**src/rtl/seg7_readback.sv**
```systemverilog
// ---------------------------------------------------------------------------
// seg7_readback
//
// Watches a seven-segment bus and reconstructs the digit being displayed.
// The raw segments and the polarity select are synchronised, normalised to
// "1 = lit", and a pattern is accepted once it has been steady for
// STABLE_CYCLES consecutive samples. Each accepted change is decoded and
// offered on a one-entry valid/ready buffer.
//
// Optional feature: define SEG7_READBACK_HEX_EN to also decode the hex
// letters A..F (0x7C then reads as B instead of 6).
//
// Parameters:
//   STABLE_CYCLES  identical normalised samples needed to accept (2..255)
//   CHG_W          width of the accepted-change counter
//
// Ports:
//   clk             system clock
//   rst             synchronous active-high reset
//   seg_in[6:0]     raw segments {g,f,e,d,c,b,a}
//   common_cathode  1: lit when high, 0: lit when low (common anode)
//   out_digit[3:0]  decoded value of the accepted pattern
//   out_blank       accepted pattern has every segment off
//   out_invalid     accepted pattern has no legal decoding
//   out_valid       buffered result available
//   out_ready       consumer takes the buffered result
//   overrun         sticky: a result was overwritten before being taken
//   change_count    number of accepted pattern changes (wraps)
// ---------------------------------------------------------------------------
module seg7_readback #(
    parameter int STABLE_CYCLES = 16,
    parameter int CHG_W         = 8
) (
    input  logic             clk,
    input  logic             rst,
    input  logic [6:0]       seg_in,
    input  logic             common_cathode,
    output logic [3:0]       out_digit,
    output logic             out_blank,
    output logic             out_invalid,
    output logic             out_valid,
    input  logic             out_ready,
    output logic             overrun,
    output logic [CHG_W-1:0] change_count
);

    localparam logic [7:0] CNT_MAX = 8'(STABLE_CYCLES - 1);

    typedef enum logic [1:0] {
        IDLE     = 2'd0,
        SETTLING = 2'd1,
        LOCKED   = 2'd2
    } state_t;

    // Returns {invalid, blank, digit[3:0]}.
    function automatic logic [5:0] decode_pat(input logic [6:0] pat);
        logic [5:0] res;
        res = 6'b10_0000;
        case (pat)
            7'h00:   res = 6'b01_0000;
            7'h3F:   res = {2'b00, 4'h0};
            7'h06:   res = {2'b00, 4'h1};
            7'h5B:   res = {2'b00, 4'h2};
            7'h4F:   res = {2'b00, 4'h3};
            7'h66:   res = {2'b00, 4'h4};
            7'h6D:   res = {2'b00, 4'h5};
            7'h7D:   res = {2'b00, 4'h6};
            7'h07:   res = {2'b00, 4'h7};
            7'h7F:   res = {2'b00, 4'h8};
            7'h6F:   res = {2'b00, 4'h9};
            7'h67:   res = {2'b00, 4'h9};
`ifdef SEG7_READBACK_HEX_EN
            7'h77:   res = {2'b00, 4'hA};
            7'h7C:   res = {2'b00, 4'hB};
            7'h39:   res = {2'b00, 4'hC};
            7'h5E:   res = {2'b00, 4'hD};
            7'h79:   res = {2'b00, 4'hE};
            7'h71:   res = {2'b00, 4'hF};
`else
            // Six without the top bar.
            7'h7C:   res = {2'b00, 4'h6};
`endif
            default: res = 6'b10_0000;
        endcase
        return res;
    endfunction

    // Input path
    logic [6:0] seg_s1_q, seg_s2_q;
    logic       cc_s1_q, cc_s2_q;
    logic [6:0] norm;
    logic [6:0] prev_q;
    logic [7:0] cnt_q, cnt_d;
    logic       stable_now;

    assign norm       = cc_s2_q ? seg_s2_q : ~seg_s2_q;
    assign stable_now = (norm == prev_q);

    always_comb begin
        cnt_d = cnt_q;
        if (!stable_now) begin
            cnt_d = 8'd0;
        end else if (cnt_q != CNT_MAX) begin
            cnt_d = cnt_q + 8'd1;
        end
    end

    // The polarity flops reset to "cathode" so the normalised pattern reads
    // blank straight after reset, agreeing with the reset value of prev_q
    // and of the last-accepted pattern.
    always_ff @(posedge clk) begin
        if (rst) begin
            seg_s1_q <= '0;
            seg_s2_q <= '0;
            cc_s1_q  <= 1'b1;
            cc_s2_q  <= 1'b1;
            prev_q   <= '0;
            cnt_q    <= '0;
        end else begin
            seg_s1_q <= seg_in;
            seg_s2_q <= seg_s1_q;
            cc_s1_q  <= common_cathode;
            cc_s2_q  <= cc_s1_q;
            prev_q   <= norm;
            cnt_q    <= cnt_d;
        end
    end

    // Acceptance FSM and result buffer
    state_t           state_q;
    logic [6:0]       last_q;
    logic [3:0]       digit_q;
    logic             blank_q, invalid_q, valid_q, overrun_q;
    logic [CHG_W-1:0] change_q;
    logic             lock_now, new_event;
    logic [5:0]       dec;

    // Lock needs the count saturated and this cycle's sample to agree too,
    // so a change arriving on the would-be lock cycle restarts settling.
    assign lock_now  = (state_q == SETTLING) && stable_now && (cnt_q == CNT_MAX);
    // Settling back onto the pattern already reported is not a new event.
    assign new_event = lock_now && (norm != last_q);
    assign dec       = decode_pat(norm);

    always_ff @(posedge clk) begin
        if (rst) begin
            state_q   <= IDLE;
            last_q    <= '0;
            digit_q   <= '0;
            blank_q   <= 1'b0;
            invalid_q <= 1'b0;
            valid_q   <= 1'b0;
            overrun_q <= 1'b0;
            change_q  <= '0;
        end else begin
            case (state_q)
                IDLE:     state_q <= SETTLING;
                SETTLING: if (lock_now) state_q <= LOCKED;
                LOCKED:   if (!stable_now) state_q <= SETTLING;
                default:  state_q <= IDLE;
            endcase

            // A new event always wins the buffer; it only counts as an
            // overrun if the previous result was still unclaimed.
            if (new_event) begin
                digit_q   <= dec[3:0];
                blank_q   <= dec[4];
                invalid_q <= dec[5];
                valid_q   <= 1'b1;
                last_q    <= norm;
                change_q  <= change_q + CHG_W'(1);
                if (valid_q && !out_ready) begin
                    overrun_q <= 1'b1;
                end
            end else if (valid_q && out_ready) begin
                valid_q <= 1'b0;
            end
        end
    end

    assign out_digit    = digit_q;
    assign out_blank    = blank_q;
    assign out_invalid  = invalid_q;
    assign out_valid    = valid_q;
    assign overrun      = overrun_q;
    assign change_count = change_q;

endmodule

```
**config.mk**
```make
export PLATFORM = asap7
export DESIGN_NAME = seg7_readback
export DESIGN_NICKNAME = d
export VERILOG_FILES = /design/src/rtl/seg7_readback.sv
export SDC_FILE = /design/constraint.sdc
export NUM_CORES = 1
export LEC_CHECK = 0
export BUFFER_PORTS_ARGS = -buffer_cell BUFx2_ASAP7_75t_R
export CAP_MARGIN = 40
export CORE_UTILIZATION = 30
export CORNER = BC
export DETAILED_ROUTE_END_ITERATION = 12
export HOLD_SLACK_MARGIN = 2.0
export PLACE_DENSITY_LB_ADDON = 0.3
export SYNTH_ARGS = -nofsm -noshare
export SYNTH_HDL_FRONTEND = slang
export SYNTH_SLANG_ARGS = --single-unit
```
**constraint.sdc**
```tcl
# times in ps, capacitances in fF
create_clock -name clk -period 340 [get_ports clk]
set_input_delay 51 -clock clk [delete_from_list [all_inputs] [get_ports clk]]
set_output_delay 51 -clock clk [all_outputs]
set_load 2 [all_outputs]
```
==> impl_metrics.json <==
{
  "syn2layout_area_growth_pct": 9.734,
  "slowest_delay_ps": 69,
  "clk_latency_ps": 45,
  "die_h_um": 13.93,
  "crit_start": "seg_s2_q[0]",
  "port-buffer-count": 26,
  "start_kind": "flip-flop",
  "worst_pin_slew_ps": 105.8,
  "wl_m3_um": 335,
  "drt-initial-drc-count": 85,
  "switching_share_pct": 23.41,
  "finalPower_uw": 474.6,
  "grt_pass1_vias": 2451,
  "dp.cells": 414,
  "grt_use_total_pct": 4.408,
  "cts_resized": 0,
  "wire_per_inst_um": 1.633,
  "drv_cap": 0,
  "root_buffer": "BUFx4",
  "dr.pass1.iters": 3,
  "pwr-share-comb_pct": 10.7,
  "cts_hold_buf": 0,
  "ir_drop_mv": 2.722,
  "end_kind": "flip-flop",
  "die_w_um": 13.93,
  "dp.final_hpwl_um": 505.8,
  "start_util_pct": 30.95,
  "ios": 27,
  "seq_power_share_pct": 54.4,
  "cts_buffer_depth": 2,
  "synth_flop_cell": "DFFHQNx1",
  "arrival_ps": 340,
  "synth.avg_cell_area_um2": 0.1360,
  "min_path_type": "input port to flip-flop",
  "crit_fanout": 33,
  "hold_start": "seg_in[2]",
  "gp_congestion": 0.5308,
  "ant_nets": 0,
  "final_layout_size_suffix_gt1_share_pct": 36.31,
  "r2r-start": "seg_s2_q[0]",
  "cts_setup_buffers": 0,
  "fin_util_pct": 33.96,
  "clkPwrFrac_pct": 34.9,
  "multi_input_area_um2": 23.26,
  "crit_slowest_cell": "DFFHQNx1",
  "period_share_pct": 86.62,
  "ys_ff_latch": 56,
  "slew_headroom_pct": 66.93,
  "synth.top_cell.area_share_pct": 38.25,
  "grt-ovfl-total": 0,
  "cts_inserted_buffers": 5,
  "synth_async_sr_flop_share_pct": 0,
  "via_per_inst": 6.204,
  "syn_inst": 314,
  "synthDominantAreaCellType": "DFFHQNx1",
  "finalNonFillerCells": 422,
  "clock_sinks": 56,
  "slew_violations": 0,
  "seqCellArea_um2": 16.33,
  "cts.clk_slew.worst_paths_ps": 23,
  "post-place-ws_ps": 44.38,
  "fin_tns_setup_ps": 0,
  "switchingPower_uw": 111.1,
  "grt_max_degree": 34,
  "dieArea_um2": 194.0,
  "p_leak_uw": 0.03001,
  "drc": 0,
  "seq_area_frac_synth_pct": 38.25,
  "synthTopCellsByArea": "DFFHQNx1 (38%), XNOR2x2 (7.1%), NAND2x1 (4.9%)",
  "path_cells": "XNOR2x2 -> OR5x1 -> AO221x1 -> OR3x2 -> OR4x1 -> AND3x1",
  "final-setup-viol-count": 0,
  "power.density_nw_per_um2": 10130,
  "yosysWarnings": 1,
  "layout_min_cycle_time_ps": 294.5,
  "rsz0062_at_grt": "false",
  "fmaxAchievable_ghz": 3.395,
  "status": "finished, final reports clean",
  "core-area_um2": 137.9,
  "cts_tree": "done",
  "syn_area_um2": 42.69,
  "p_int_uw": 363.5,
  "required_ps": 385,
  "final_nets": 346,
  "crit_type": "flip-flop to flip-flop",
  "hold_viol_final": 0,
  "wl_m2_um": 296,
  "fp-row-count": 43,
  "fin_worst_skew_ps": 2.979,
  "vias": 2618,
  "ys_types": 35,
  "m4_wirelength_um": 37,
  "wl_um": 689,
  "fillers": 655,
  "htree_levels": 2,
  "diodes": 0,
  "grt_pass1_wl_um": 1107,
  "syn_nets": 325,
  "final.setup.worst_slack_ps": 45.49
}
==> cell usage after synthesis (2+ instances only) <==
cell type,n
AND3x1,16
OR4x1,5
OR3x1,16
XNOR2x1,2
XOR2x2,9
BUFx2,9
INVx1,26
AO22x1,2
OR2x2,7
AND2x2,23
OA21x2,5
OR5x1,6
BUFx6f,5
AO21x1,9
NOR2x1,17
NOR3x1,2
OAI21x1,10
XNOR2x2,19
NAND3x1,4
XOR2x1,3
AND4x1,7
AOI21x1,5
OA211x2,15
DFFHQNx1,56
BUFx3,3
NAND2x1,24
==> power groups by stage <==
stage | Combinational, uW | Clock [uW] | Sequential (uW)
global route | 53.2 | 175 | 259
finish | 51.0 | 166 | 258
floorplan | 49.2 | 0 | 266
global placement | 51.0 | 0 | 268
detailed placement | 51.1 | 0 | 268
CTS | 51.2 | 169 | 258
==> sequential cells by signal, summed over array words and instances (netlist names), 2 cells and up <==
register,count
cnt_q,8
change_count,8
out_digit,4
state_q,2
seg_s2_q,7
prev_q,7
seg_s1_q,7
last_q,7
==> layer usage <==
layer	global-route usage, %	share of wire, %	up-vias
M7	0	0	-
M6	0	0	0
M5	1.220	2.8	0
M4	1.477	5.4	21
M3	8.946	49	88
M2	9.785	43	1417
M1	-	-	1092
==> path summary, 6_finish.rpt <==
path / slack [ps] / to / cells past startpoint
hold / removal: 15 / seg_s1_q[2] / 2
hold reg to reg: 31 / cc_s2_q / 1
setup / recovery: 45 / out_digit[0] / 6
setup reg to reg: 45 / out_digit[0] / 6
==> area by class of cell <==
class | instances | share of cell area (%)
Clock buffer | 8 | 2.428
Inverter | 27 | 2.552
Sequential cell | 56 | 34.86
Tap cell | 86 | 5.353
Multi-Input combinational cell | 213 | 49.64
Timing Repair Buffer | 32 | 5.167
==> cells in the final DEF, fill, tap and decap left out, types with 3 or more instances in the layout <==
cell type  netlist  routed
AND2x2          23      23
AND3x1          16      16
AND4x1           7       7
AO21x1           9       9
AOI21x1          5       5
BUFx2            9      27
BUFx3            3       6
BUFx4            0       5
DFFHQNx1        56      56
INVx1           26      26
NAND2x1         24      24
NAND3x1          4       4
NOR2x1          17      17
OA211x2         15      15
OA21x2           5       5
OAI21x1         10      10
OR2x2            7       7
OR3x1           16      16
OR4x1            5       5
OR5x1            6       6
XNOR2x2         19      19
XOR2x1           3       3
XOR2x2           9       9
==> cells by family after synthesis <==
logic type | after synthesis | synth area share (%)
DFF | 56 | 38.25
and+or+nand+nor | 130 | 28.62
AOI/OAI and AO/OA | 50 | 13.29
buffers and inverters | 45 | 7.275
xor gates and xnor gates | 33 | 12.57
==> worst max-delay path: cells and delay by family, from the launching register on <==
| family | cells | cell delay (ps) |
|---|---|---|
| flops | 1 | 69 |
| compound gates | 1 | 35 |
| xor+xnor | 1 | 34 |
| simple gates | 4 | 150 |
==> stage by stage <==
step,hold slack [ps],area (um2)
6_report,14.86,46.85
4_1_cts,14.40,46.85
2_1_floorplan,30.38,42.69
3_5_place_dp,30.66,45.71
3_3_place_gp,30.49,45.71
5_1_grt,12.53,46.85
(Power assumes the default switching activity.)
